### config.mk
export PLATFORM = asap7
export DESIGN_NAME = lcd_power_sequencer_flat
export DESIGN_NICKNAME = d
export VERILOG_FILES = /design/src/rtl/lcd_power_sequencer_if.sv /design/src/rtl/lcd_power_sequencer.sv /design/src/flat_wrapper.sv
export SDC_FILE = /design/constraint.sdc
export NUM_CORES = 1
export LEC_CHECK = 0
export BUFFER_PORTS_ARGS = -buffer_cell BUFx2_ASAP7_75t_R
export CORE_ASPECT_RATIO = 0.5
export CORE_UTILIZATION = 62
export CORNER = BC
export CTS_BUF_LIST = BUFx4_ASAP7_75t_R BUFx8_ASAP7_75t_R
export DETAILED_ROUTE_END_ITERATION = 7
export PLACE_DENSITY = 0.85
export SLEW_MARGIN = 20
export SYNTH_ARGS = -nofsm -noshare
export SYNTH_HDL_FRONTEND = slang
export SYNTH_SLANG_ARGS = --single-unit
### constraint.sdc
# times in ps, capacitances in fF
create_clock -name clk -period 550 [get_ports clk]
set_input_delay 0 -clock clk [delete_from_list [all_inputs] [get_ports clk]]
set_output_delay 0 -clock clk [all_outputs]
set_load 5 [all_outputs]
### src/rtl/lcd_power_sequencer_if.sv
// Panel power sequencer bus: power request, lock status and backlight duty in,
// rail enables, backlight and status out.
interface lcd_power_sequencer_if;
    logic       power_req;
    logic       mmcm_locked;
    logic [7:0] bl_duty;
    logic       panel_vdd_en;
    logic       lvds_en;
    logic       led_en;
    logic       led_pwm;
    logic       ready;
    logic       fault;
    logic [2:0] state;

    modport master (
        output power_req, mmcm_locked, bl_duty,
        input  panel_vdd_en, lvds_en, led_en, led_pwm, ready, fault, state
    );

    modport slave (
        input  power_req, mmcm_locked, bl_duty,
        output panel_vdd_en, lvds_en, led_en, led_pwm, ready, fault, state
    );
endinterface

### src/rtl/lcd_power_sequencer.sv
// LVDS LCD panel power sequencer: orders panel VDD, LVDS enable and backlight on
// power-up/power-down with tick-based delays, waits for MMCM lock, flags lock faults
// and generates the 8-bit backlight PWM.
module lcd_power_sequencer #(
    parameter int unsigned TICK_DIV      = 72000,
    parameter int unsigned T_VDD_TO_LVDS = 10,
    parameter int unsigned T_LVDS_TO_BL  = 200,
    parameter int unsigned T_BL_TO_LVDS  = 200,
    parameter int unsigned T_LVDS_TO_VDD = 10,
    parameter int unsigned T_OFF_MIN     = 500,
    parameter int unsigned LOCK_TIMEOUT  = 50,
    parameter int unsigned PWM_DIV       = 14
) (
    input  logic                   clk,
    input  logic                   rst,
    lcd_power_sequencer_if.slave   bus
);
    typedef enum logic [2:0] {
        S_OFF       = 3'd0,
        S_VDD_UP    = 3'd1,
        S_WAIT_LOCK = 3'd2,
        S_LVDS_UP   = 3'd3,
        S_ON        = 3'd4,
        S_BL_DOWN   = 3'd5,
        S_LVDS_DOWN = 3'd6,
        S_OFF_HOLD  = 3'd7
    } state_e;

    localparam int unsigned TW = $clog2(TICK_DIV);
    localparam int unsigned PW = (PWM_DIV > 1) ? $clog2(PWM_DIV) : 1;
    localparam int unsigned DW = 16;

    state_e          state_q, state_d;
    logic            preq_meta_q, psync_q, lock_meta_q, lsync_q;
    logic [TW-1:0]   div_q;
    logic            tick;
    logic [DW-1:0]   dly_q;
    logic [DW-1:0]   t_cur;
    logic            dly_done;
    logic            fault_q, fault_d;
    logic            vdd_q, vdd_d, lvds_q, lvds_d, led_q, led_d, ready_q, ready_d;
    logic [PW-1:0]   pdiv_q;
    logic            pwm_stb;
    logic [7:0]      pwm_cnt_q, duty_q;

    assign tick    = (div_q == TW'(TICK_DIV - 1));
    assign pwm_stb = (pdiv_q == PW'(PWM_DIV - 1));

    // Two-flop synchronisers for the asynchronous request and lock inputs
    always_ff @(posedge clk or posedge rst) begin
        if (rst) begin
            preq_meta_q <= 1'b0;
            psync_q     <= 1'b0;
            lock_meta_q <= 1'b0;
            lsync_q     <= 1'b0;
        end else begin
            preq_meta_q <= bus.power_req;
            psync_q     <= preq_meta_q;
            lock_meta_q <= bus.mmcm_locked;
            lsync_q     <= lock_meta_q;
        end
    end

    // Free-running tick and PWM step dividers
    always_ff @(posedge clk or posedge rst) begin
        if (rst) begin
            div_q  <= '0;
            pdiv_q <= '0;
        end else begin
            div_q  <= tick ? '0 : div_q + 1'b1;
            pdiv_q <= pwm_stb ? '0 : pdiv_q + 1'b1;
        end
    end

    // Delay counter: restarts on every state change, counts ticks
    always_ff @(posedge clk or posedge rst) begin
        if (rst) begin
            dly_q <= '0;
        end else if (state_d != state_q) begin
            dly_q <= '0;
        end else if (tick) begin
            dly_q <= dly_q + 1'b1;
        end
    end

    // Delay target of the current state
    always_comb begin
        t_cur = '0;
        case (state_q)
            S_VDD_UP:    t_cur = DW'(T_VDD_TO_LVDS);
            S_WAIT_LOCK: t_cur = DW'(LOCK_TIMEOUT);
            S_LVDS_UP:   t_cur = DW'(T_LVDS_TO_BL);
            S_BL_DOWN:   t_cur = DW'(T_BL_TO_LVDS);
            S_LVDS_DOWN: t_cur = DW'(T_LVDS_TO_VDD);
            S_OFF_HOLD:  t_cur = DW'(T_OFF_MIN);
            default:     t_cur = '0;
        endcase
    end

    // Exit on the tick that closes the T-th whole tick period, so a timed state
    // lasts T..T+1 ticks whatever the phase of the free-running divider at entry.
    assign dly_done = tick && (dly_q == t_cur);

    // Next-state, fault and output decode
    always_comb begin
        state_d = state_q;
        fault_d = fault_q;
        case (state_q)
            S_OFF: begin
                if (!psync_q)      fault_d = 1'b0;
                else if (!fault_q) state_d = S_VDD_UP;
            end
            S_VDD_UP: begin
                if (!psync_q)      state_d = S_LVDS_DOWN;
                else if (dly_done) state_d = S_WAIT_LOCK;
            end
            S_WAIT_LOCK: begin
                if (!psync_q)      state_d = S_LVDS_DOWN;
                else if (lsync_q)  state_d = S_LVDS_UP;
                else if (dly_done) begin
                    fault_d = 1'b1;
                    state_d = S_LVDS_DOWN;
                end
            end
            S_LVDS_UP: begin
                if (!lsync_q) begin
                    fault_d = 1'b1;
                    state_d = S_BL_DOWN;
                end else if (!psync_q) state_d = S_LVDS_DOWN;
                else if (dly_done)     state_d = S_ON;
            end
            S_ON: begin
                if (!lsync_q) begin
                    fault_d = 1'b1;
                    state_d = S_BL_DOWN;
                end else if (!psync_q) state_d = S_BL_DOWN;
            end
            S_BL_DOWN:   if (dly_done) state_d = S_LVDS_DOWN;
            S_LVDS_DOWN: if (dly_done) state_d = S_OFF_HOLD;
            S_OFF_HOLD:  if (dly_done) state_d = S_OFF;
            default:     state_d = S_OFF;
        endcase

        vdd_d   = 1'b0;
        lvds_d  = 1'b0;
        led_d   = 1'b0;
        ready_d = 1'b0;
        case (state_d)
            S_VDD_UP, S_WAIT_LOCK, S_LVDS_DOWN: vdd_d = 1'b1;
            S_LVDS_UP, S_BL_DOWN: begin
                vdd_d  = 1'b1;
                lvds_d = 1'b1;
            end
            S_ON: begin
                vdd_d   = 1'b1;
                lvds_d  = 1'b1;
                led_d   = 1'b1;
                ready_d = 1'b1;
            end
            default: ;
        endcase
    end

    // State, fault and registered enables
    always_ff @(posedge clk or posedge rst) begin
        if (rst) begin
            state_q <= S_OFF;
            fault_q <= 1'b0;
            vdd_q   <= 1'b0;
            lvds_q  <= 1'b0;
            led_q   <= 1'b0;
            ready_q <= 1'b0;
        end else begin
            state_q <= state_d;
            fault_q <= fault_d;
            vdd_q   <= vdd_d;
            lvds_q  <= lvds_d;
            led_q   <= led_d;
            ready_q <= ready_d;
        end
    end

    // PWM counter; duty is only taken at the period wrap to avoid mid-period glitches
    always_ff @(posedge clk or posedge rst) begin
        if (rst) begin
            pwm_cnt_q <= '0;
            duty_q    <= '0;
        end else if (!led_q) begin
            pwm_cnt_q <= '0;
            duty_q    <= bus.bl_duty;
        end else if (pwm_stb) begin
            pwm_cnt_q <= pwm_cnt_q + 1'b1;
            if (pwm_cnt_q == 8'hFF) duty_q <= bus.bl_duty;
        end
    end

    assign bus.panel_vdd_en = vdd_q;
    assign bus.lvds_en      = lvds_q;
    assign bus.led_en       = led_q;
    assign bus.led_pwm      = led_q & (pwm_cnt_q < duty_q);
    assign bus.ready        = ready_q;
    assign bus.fault        = fault_q;
    assign bus.state        = state_q;
endmodule

### src/flat_wrapper.sv
// flat-port wrapper written by rule: the top's interface ports become plain ports
module lcd_power_sequencer_flat 
#(
    parameter int unsigned TICK_DIV      = 72000,
    parameter int unsigned T_VDD_TO_LVDS = 10,
    parameter int unsigned T_LVDS_TO_BL  = 200,
    parameter int unsigned T_BL_TO_LVDS  = 200,
    parameter int unsigned T_LVDS_TO_VDD = 10,
    parameter int unsigned T_OFF_MIN     = 500,
    parameter int unsigned LOCK_TIMEOUT  = 50,
    parameter int unsigned PWM_DIV       = 14
)
  (clk, rst, bus_power_req, bus_mmcm_locked, bus_bl_duty, bus_panel_vdd_en, bus_lvds_en, bus_led_en, bus_led_pwm, bus_ready, bus_fault, bus_state);
  lcd_power_sequencer_if bus_i ();
  input  logic clk;
  input  logic rst;
  input wire logic [$bits(bus_i.power_req)-1:0] bus_power_req;
  input wire logic [$bits(bus_i.mmcm_locked)-1:0] bus_mmcm_locked;
  input wire logic [$bits(bus_i.bl_duty)-1:0] bus_bl_duty;
  output wire logic [$bits(bus_i.panel_vdd_en)-1:0] bus_panel_vdd_en;
  output wire logic [$bits(bus_i.lvds_en)-1:0] bus_lvds_en;
  output wire logic [$bits(bus_i.led_en)-1:0] bus_led_en;
  output wire logic [$bits(bus_i.led_pwm)-1:0] bus_led_pwm;
  output wire logic [$bits(bus_i.ready)-1:0] bus_ready;
  output wire logic [$bits(bus_i.fault)-1:0] bus_fault;
  output wire logic [$bits(bus_i.state)-1:0] bus_state;
  assign bus_i.power_req = bus_power_req;
  assign bus_i.mmcm_locked = bus_mmcm_locked;
  assign bus_i.bl_duty = bus_bl_duty;
  assign bus_panel_vdd_en = bus_i.panel_vdd_en;
  assign bus_lvds_en = bus_i.lvds_en;
  assign bus_led_en = bus_i.led_en;
  assign bus_led_pwm = bus_i.led_pwm;
  assign bus_ready = bus_i.ready;
  assign bus_fault = bus_i.fault;
  assign bus_state = bus_i.state;
  lcd_power_sequencer #(.TICK_DIV(TICK_DIV), .T_VDD_TO_LVDS(T_VDD_TO_LVDS), .T_LVDS_TO_BL(T_LVDS_TO_BL), .T_BL_TO_LVDS(T_BL_TO_LVDS), .T_LVDS_TO_VDD(T_LVDS_TO_VDD), .T_OFF_MIN(T_OFF_MIN), .LOCK_TIMEOUT(LOCK_TIMEOUT), .PWM_DIV(PWM_DIV)) u_core (.clk(clk), .rst(rst), .bus(bus_i));
endmodule
-- Word level (Yosys, flattened, before mapping)
Index checks and enable logic that the tools add are counted.
- bitwise gates (word level): 1
- shift-type cells: 0
- $lt $le $gt $ge: 1
- divide/modulo/power cells: 0
- reductions and logical operators: 11
- add/subtract/negate cells: 4
- multipliers: 0
- muxes and demuxes: 34
- equality and inequality tests: 25
- operators with widths (cell ; count):
    $mux W3 ; 14
    $mux W8 ; 5
    $pmux W9 S4 ; 1
    $mux W16 ; 2
    $pmux W3 S8 ; 1
    $eq A3 B3 Y1 const B ; 7
    $add A17 B1 Y17 const B ; 1
    $eq A17 B17 Y1 const B ; 1
    $mux W17 ; 1
    $add A16 B1 Y16 const B ; 1
    $eq A16 B9 Y1 ; 1
    $eq A3 B2 Y1 const B ; 4
    $ne A2 B2 Y1 const B ; 5
    $add A8 B1 Y8 const B ; 1
    $eq A8 B8 Y1 const B ; 1
    $lt A8 B8 Y1 ; 1
    $mux W1 ; 8
    $eq A3 B1 Y1 const B ; 2
    $reduce_and A6 Y1 ; 1
    $reduce_or A2 Y1 ; 3
    $reduce_or A6 Y1 ; 1
    $add A4 B1 Y4 const B ; 1
    $eq A4 B4 Y1 const B ; 1
    $mux W4 ; 1
    10 further kinds ; 11
- bits in latches: 0
- bits in read-only memories: 0
- word-level logic and storage cells: 90
- output and inout bits: 9
- memory bits (writable): 0
- bits of input ports: 12
- flip-flop bits (word level): 64
- memories kept: 0

-- Depth between registers and ports, before layout
Gate-level depths: netlist of run 1.
- depth after elaboration: 12
- depth in mapped cells: 11
- gate-level depth less buffers: 10

-- Worst setup path before layout of run 1
Ideal clock, no wire load.
- path kind: flip-flop to flip-flop
- start: register u_core.div_q[0]
- end: register u_core.dly_q[15]
- library setup time: 14.8 ps
- cell stages (with the launch flop): 10
- setup slack: 193.7 ps
- required time: 535.2 ps
- arrival: 341.6 ps
- cell sequence: DFFASRHQNx1 > OR5x1 > OR3x2 > OR3x2 > OR4x2 > OR4x2 > OR5x1 > OR3x1 > XOR2x2 > AND3x2
- longest elaborated chain between the ends: 8
- RTL lines (what ; line ; text):
    from (decl) ; lcd_power_sequencer.sv:35 ; logic [TW-1:0] div_q;
    from (signal assigned) ; lcd_power_sequencer.sv:70 ; div_q <= tick ? '0 : div_q + 1'b1;
    $eq A17 B17 Y1 (*) ; lcd_power_sequencer.sv:46 ; assign tick = (div_q == TW'(TICK_DIV - 1));
    $logic_and A1 B1 Y1 ; lcd_power_sequencer.sv:102 ; assign dly_done = tick && (dly_q == t_cur);
    $mux W3, on equally long branches ; lcd_power_sequencer.sv:130, lcd_power_sequencer.sv:120, lcd_power_sequencer.sv:138 ;
    $mux W3, on equally long branches ; lcd_power_sequencer.sv:129, lcd_power_sequencer.sv:119 ;
    $mux W3, on equally long branches ; lcd_power_sequencer.sv:126, lcd_power_sequencer.sv:118 ;
    $pmux W3 S8 ; lcd_power_sequencer.sv:108 ; case (state_q)
    $ne A3 B3 Y1 ; lcd_power_sequencer.sv:79 ; end else if (state_d != state_q) begin
    $mux W16 / $reduce_bool A2 Y1 (equally long branches) ; -- ;
    to (signal assigned) ; lcd_power_sequencer.sv:82 ; dly_q <= dly_q + 1'b1;
    to (decl) ; lcd_power_sequencer.sv:37 ; logic [DW-1:0] dly_q;
Mark *: on every way between the ends. The rest lies on a longest branch, timed or not.
A chain may end at the register's enable or synchronous reset.

-- Worst setup path in the final report of run 1
Ends and elaborated chain as after synthesis.

==> results of run 1 <==
-- final timing paths --
| check | from | to | slack, ps | cells after the start |
|---|---|---|---|---|
| max in group asynchronous | rst | u_core.dly_q[12] | 506 | 2 |
| worst max register to register | u_core.div_q[0] | u_core.dly_q[15] | 177 | 9 |
| worst max-delay path | u_core.div_q[0] | u_core.dly_q[15] | 177 | 9 |
| min in group clk | bus_bl_duty[3] | u_core.duty_q[3] | 2 | 5 |
| worst min-delay path | rst | u_core.duty_q[7] | -2 | 2 |
| worst min register to register | u_core.lock_meta_q | u_core.lsync_q | 32 | 1 |
-- layer usage --
metal  vias to the layer above  wire length [um]
M1                        1393                 -
M2                        2051               330
M3                         219               469
M4                          27                87
M5                           2                21
M6                           0                 3
M7                           -                 0
-- area by class of cell --
class / instances / share of cell area
well taps: 46 / 0.0220
clock inverters: 4 / 0.00383
multi-input cells: 237 / 0.412
repair buffers: 57 / 0.0682
tie cells: 64 / 0.0459
inverters: 40 / 0.0290
flip-flops and latches: 64 / 0.398
clock buffers: 12 / 0.0213
-- layout by cell type (no fill, tap or decap), types with 4 or more instances in the layout --
cell / n
AND2x2: 16
AND3x1: 25
AND4x1: 12
AND5x1: 4
AO21x1: 24
AOI21x1: 4
BUFx2: 57
BUFx4: 11
DFFASRHQNx1: 64
INVx1: 39
INVx2: 5
MAJx2: 5
NAND2x1: 15
NOR2x1: 21
OA211x2: 6
OA21x2: 7
OAI21x1: 20
OR2x2: 4
OR3x1: 18
OR4x1: 7
TIEHIx1: 64
XNOR2x2: 12
XOR2x2: 13
-- per-stage QoR --
stage / setup WS, ps / area (um^2) / utilization
after CTS: 179 / 60.9 / 0.759
after detailed placement: 180 / 56.7 / 0.707
final: 177 / 60.9 / 0.760
after global routing: 172 / 60.9 / 0.760
after floorplan: 194 / 54.8 / -
after global placement: 185 / 56.7 / 0.707
-- flip-flops by register name (all words and copies together), names as in the netlist, 3 cells and up --
register and flops:
u_core.pdiv_q 4, u_core.pwm_cnt_q 8, u_core.bus.state 3, u_core.duty_q 8, u_core.div_q 17, u_core.dly_q 16
-- where the power goes --
group	switching (mW)	leakage, nW	internal, mW
Clock	0.0607	1.12	0.0577
Combinational	0.110	22.6	0.0934
Sequential	0.0310	6.97	0.142
Total	0.202	30.7	0.293
-- synthesized netlist by cell type --
library cell,count,share of area
MAJx2,5,0.013
OA21x2,7,0.014
NAND3x1,1,0.0031
XOR2x2,13,0.040
AND3x2,1,0.0020
AOI211x1,1,0.0034
AO221x1,2,0.0056
NAND2x1,15,0.025
OR4x2,3,0.0067
OR2x2,4,0.0067
AO21x1,24,0.040
OR2x4,3,0.0067
OR3x2,2,0.0039
OR4x1,7,0.014
XNOR2x2,12,0.037
AND2x2,16,0.027
TIEHIx1,1,0.00084
AO32x1,1,0.0022
AND5x1,4,0.0090
OAI22x1,1,0.0028
OR3x1,18,0.030
AND4x1,12,0.024
OR5x1,3,0.0067
AND3x1,25,0.042
OA211x2,6,0.013
OA22x2,1,0.0028
INVx1,40,0.034
DFFASRHQNx1,64,0.47
NOR2x1,21,0.035
BUFx2,13,0.018
OAI21x1,20,0.045
AND4x2,3,0.0067
OR3x4,1,0.0025
AOI21x1,4,0.0090
NOR3x1,1,0.0031
-- logic make-up (layout without fill, tap and decap cells) --
family          count (synthesis)  after routing  share of synthesized area
buf+inv                        53            113                     0.0518
simple gates                  140            140                      0.254
compound gates                 67             67                      0.138
xor+xnor                       25             25                     0.0770
flops                          64             64                      0.466
fa+ha+maj                       5              5                     0.0126
other cells                     1             64                   0.000840
-- timing repair --
action | 4_1_cts | 5_1_grt
hold endpoints to repair | 10 | 1
setup endpoints to repair | 0 | 0
hold buffers | 36 | 1
gates resized for setup | 0 | 0
==> metrics.md, run 1 <==
| Metric | Value |
|---|---|
| # IOs | 21 |
| Leakage | 30.7 nW |
| Vias per Instance | 7.05 |
| Worst path required time | roughly 580 ps |
| Pre-antenna DRT Iters | 4 |
| Worst Path Buf+Inv | 0 |
| Initial drt markers | about 130 |
| TritonCTS Buffers | 9 |
| Setup TNS | 0 ps |
| Cell Rows | 23 |
| Post-synthesis cell area | 52.1 um^2 |
| Via count | 3692 |
| Clock Path Buffers | 2 |
| Number of global-route vias before repair | 3423 |
| Synth warnings | 1 |
| Seq. cell area | 24.3 um^2 |
| Final WL | around 900 um |
| CP peak stage delay | 56 ps |
| Fin nets | around 490 |
| Design Power | about 500 uW |
| Final hold violations | 2 |
| Worst setup SP type | register |
| Syn_area_per_cell | 0.147 um^2 |
| Slew @ Worst Pin | 211 ps |
| Max Cap Viol | 0 |
| Crit end category | register |
| Die area | 127 um^2 |
| Power Density | 8130 mW/mm^2 |
| CTS tree | done |
| Critical path, cell by cell | OR5x1, OR3x2, OR3x2, OR4x2, OR4x2, OR5x1, OR3x1, XOR2x2, AND3x2 |
| Worst Hold Class | in -> async |
| Pin count of the biggest net entering global routing | 65 |
| Post-route DRC | 0 |
| Max Fclk | 2680 MHz |
| Clock Sinks | 64 |
| Mapped Cells | 355 |
| Area occupied by multi-input gates | 25.1 um^2 |
| GR Util M4 | 0.0323 |
| Postcts setup bufs | 0 |
| Status | finished with violations |
| Clock skew | about 3.3 ps |
| Global-route wire length before repair | 1.56 mm |
| Fin Hold WS | -1.95 ps |
| Max-slew violations | 0 |
| Final setup viols | 0 |
| Seq/Total Area, Yosys | 0.466 |
| Post-route insts no fill | ~520 |
| Root Driver | BUFx4 |
| Area grow syn2layout | 17.0% |
| Routability cong. | 0.556 |
| Failing checks | hold timing |
| GRT busiest layer | M2 |
| M2 usage in global routing | 0.209 |
| # fillers | approximately 370 |
| GR Layer Usage M3 | 0.199 |
| DIE WIDTH | 15.0 um |
| Crit path arrival time | 407 ps |
| Clk Latency, worst-skew pair | 47 ps |
| Setup CP Type | reg -> reg |
| Global route overflow | 0 |
| Reg clk slew, reported paths | between 15 and 20 ps |
| Port bufs | 20 |
| VDD IR max | 3.69 mV |
| Die Y | 8.48 um |
| Core footprint | 80.1 um^2 |
| Detail Placement HPWL | about 600 um |
| RSZ-0062 raised after global routing | false |
| Antenna cells | 0 |
| Min cycle time layout | 373 ps |
| WL per Instance | 1.74 um |
| Starting density of the core | 0.650 |
| Placed insts | 471 |
| Total track usage | 0.0946 |
| Synthesized flop and latch total | 64 |
| CTS H-tree lvls | 3 |
| Post-synth cell types | 35 |
| Critical path's slowest cell | DFFASRHQNx1 |
| CP top delay family | simple AND/OR/NAND/NOR gates |
| Slew HR | 0.341 |
| Critical Path Fanout Max | 8 |
| Share of layout cells above drive strength 1 | 0.316 |
| Final Cycle Share | 0.679 |
| Post-DRT Antenna Nets | 0 |
Power figures use the tool's default switching activity.
==> run 2, diff against run 1 <==
==> constraint.sdc (replaced) <==
# times in ps, capacitances in fF
create_clock -name clk -period 390 [get_ports clk]
set_input_delay 0 -clock clk [delete_from_list [all_inputs] [get_ports clk]]
set_output_delay 0 -clock clk [all_outputs]
set_load 5 [all_outputs]
==> metrics.md, run 2 (synthesized netlist as in run 1, its figures left out) <==
| Metric | Value |
|---|---|
| Status | complete, no violations |
| Min cycle time layout | 373 ps (-0.0563 ps) |
| Fin Hold WS | 0.988 ps (+2.94 ps) |
| Detail Placement HPWL | 619 um (+3.3%) |
| Max Fclk | 2680 MHz (about the same) |
| Setup TNS | 0 ps (unchanged) |
| Final hold violations | 0 (-2) |
| Die Y | 8.48 um (unchanged) |
| Slew HR | 0.378 (+0.0366) |
| CTS tree | done |
| Die area | 127 um^2 (unchanged) |
| Post-route DRC | 0 (unchanged) |
| Antenna cells | 0 (unchanged) |
| DIE WIDTH | 15.0 um (unchanged) |
| WL per Instance | 1.73 um (-0.54%) |
| Final worst slack | 16.9 ps (-160 ps) |
| Crit end category | register |
| Clock Sinks | 64 (unchanged) |
| Final Util | 0.765 (+0.00491) |
| Final Cycle Share | 0.957 (+0.278) |
| Power Density | 11500 mW/mm^2 (+42%) |
| Number of global-route vias before repair | 3444 (+0.61%) |
| RSZ-0062 raised after global routing | false |
| WHS Endpoint | u_core.duty_q[5] |
| Global route overflow | 0 (unchanged) |
| WHS Path Cells | 5 |
| Clock skew | 2.78 ps (-0.524 ps) |
| Area occupied by multi-input gates | 25.1 um^2 (unchanged) |
| Cell Rows | 23 (unchanged) |
| TritonCTS Buffers | 9 (unchanged) |
| Dpl ws | 23.0 ps (-157 ps) |
| Postcts setup bufs | 0 (unchanged) |
| Max Cap Viol | 0 (unchanged) |
| Post-DRT Antenna Nets | 0 (unchanged) |
| Most frequent cells in the layout | 64 x DFFASRHQNx1, 64 x TIEHIx1, 57 x BUFx2 |
| Port bufs | 20 (unchanged) |
| Worst path required time | 422 ps (-161 ps) |
| Critical path's slowest cell | DFFASRHQNx1 |
| Starting density of the core | 0.650 (unchanged) |
| Clk Latency, worst-skew pair | 47 ps (about the same) |
| # fillers | 362 (-1.1%) |
| Critical Path Fanout Max | 8 (unchanged) |
| Worst setup SP type | register |
| R2r setup slk | 17 ps (-160 ps) |
| Share of layout cells above drive strength 1 | 0.322 (+0.00568) |
| Slew @ Worst Pin | 199 ps (-11.7 ps) |
| Vias per Instance | 7.01 (-0.52%) |
| Critical path, cell by cell | OR5x1, OR3x2, OR3x2, OR4x2, OR4x2, OR5x1, OR3x1, XOR2x2, AND3x2 |
| Leakage | 31.1 nW (+1.3%) |
| Global-route wire length before repair | 1.54 mm (-1.3%) |
| Initial drt markers | 91 (-28%) |
| Final WL | 914 um (+0.22%) |
| Largest regs | u_core.div_q (17), u_core.dly_q (16) |
| Worst Reg2Reg Path Length in Cells | 9 (unchanged) |
| Root Driver | BUFx4 |
| Worst Hold Class | in -> reg |
| VDD IR max | 5.73 mV (+55%) |
| Clock Path Buffers | 2 (unchanged) |
| Core footprint | 80.1 um^2 (unchanged) |
| CP Depth | 9 (unchanged) |
| Pin count of the biggest net entering global routing | 65 (unchanged) |
| CP peak stage delay | 53 ps (-3 ps) |
| Area grow syn2layout | 17.7% |
| CP top delay family | simple AND/OR/NAND/NOR gates |
| Largest Register | u_core.div_q |
| Via count | 3701 (+0.24%) |
| Min-delay src | bus_bl_duty[5] |
| Fin nets | 489 (+0.82%) |
| Final setup viols | 0 (unchanged) |
| Seq. cell area | 24.3 um^2 (unchanged) |
| Crit path arrival time | 406 ps (-2 ps) |
| Total track usage | 0.0939 (-0.000744) |
| Setup CP Type | reg -> reg |
| Worst r2r dst | u_core.dly_q[15] |
| CTS H-tree lvls | 3 (unchanged) |
| Reg clk slew, reported paths | 16 ps (about the same) |
| Max FFs per register | 17 (unchanged) |
| # IOs | 21 (unchanged) |
| Max-slew violations | 0 (unchanged) |
| Routability cong. | 0.572 (+3.0%) |
| FF-to-FF Start | u_core.div_q[1] |
| Pre-antenna DRT Iters | 4 (unchanged) |
| Worst Path Buf+Inv | 0 (unchanged) |
[run 2: cell types whose count changed in the layout (fill, tap and decap cells not counted)]
cell | previous run | this run
BUFx3 | 0 | 4
BUFx4 | 11 | 10
INVx2 | 5 | 2
INVx3 | 0 | 2
INVx4 | 0 | 2
[run 2: per-stage QoR]
stage | power (mW) | std cells | cell area, um^2
floorplan | 0.483 | 418 | 54.8
global placement | 0.516 | 475 | 57.1
detailed placement | 0.522 | 475 | 57.1
CTS | 0.707 | 528 | 61.3
global route | 0.731 | 528 | 61.3
finish | 0.708 | 528 | 61.3
[run 2: metal layers]
layer	global-route usage	routed length, um	vias up
M6	0	3	0
M1	-	-	1401
M7	0	0	-
M3	0.200	473	233
M5	0.0234	26	3
M4	0.0314	81	34
M2	0.203	329	2030
[run 2: area by class of cell]
class                      count  share of cell area
clock buffer                  11              0.0195
clock inverter                 5             0.00618
inverter                      40              0.0288
multi-input combinational    237               0.409
sequential                    64               0.396
tap                           46              0.0219
tie                           64              0.0456
timing repair buffer          61              0.0735
[run 2: what timing repair did]
item,in CTS,in global routing
gates resized for setup,0,0
endpoints found under the hold margin,10,0
endpoints found under the setup margin,0,0
hold buffers,37,0
[run 2: worst max-delay path by stage]
stage               startpoint          endpoint  slack [ps]
2_1_floorplan  u_core.div_q[0]  u_core.dly_q[15]          34
5_1_grt        u_core.div_q[1]  u_core.dly_q[15]          11
4_1_cts        u_core.div_q[1]  u_core.dly_q[15]          19
6_report       u_core.div_q[1]  u_core.dly_q[15]          17
3_3_place_gp   u_core.div_q[1]  u_core.dly_q[15]          28
3_5_place_dp   u_core.div_q[1]  u_core.dly_q[15]          23
[run 2: where the power goes]
part	internal (mW)	switching, mW	leakage, nW
clock network	0.0788	0.0921	1.17
logic	0.135	0.173	23.0
registers	0.200	0.0286	6.97
total	0.414	0.293	31.1
[run 2: worst reg2reg max path, stage delays in order, from the launching register on]
cell and delay [ps]:
DFFASRHQNx1 53, OR5x1 44, OR3x2 30, OR3x2 34, OR4x2 39, OR4x2 40, OR5x1 46, OR3x1 27
XOR2x2 26, AND3x2 20
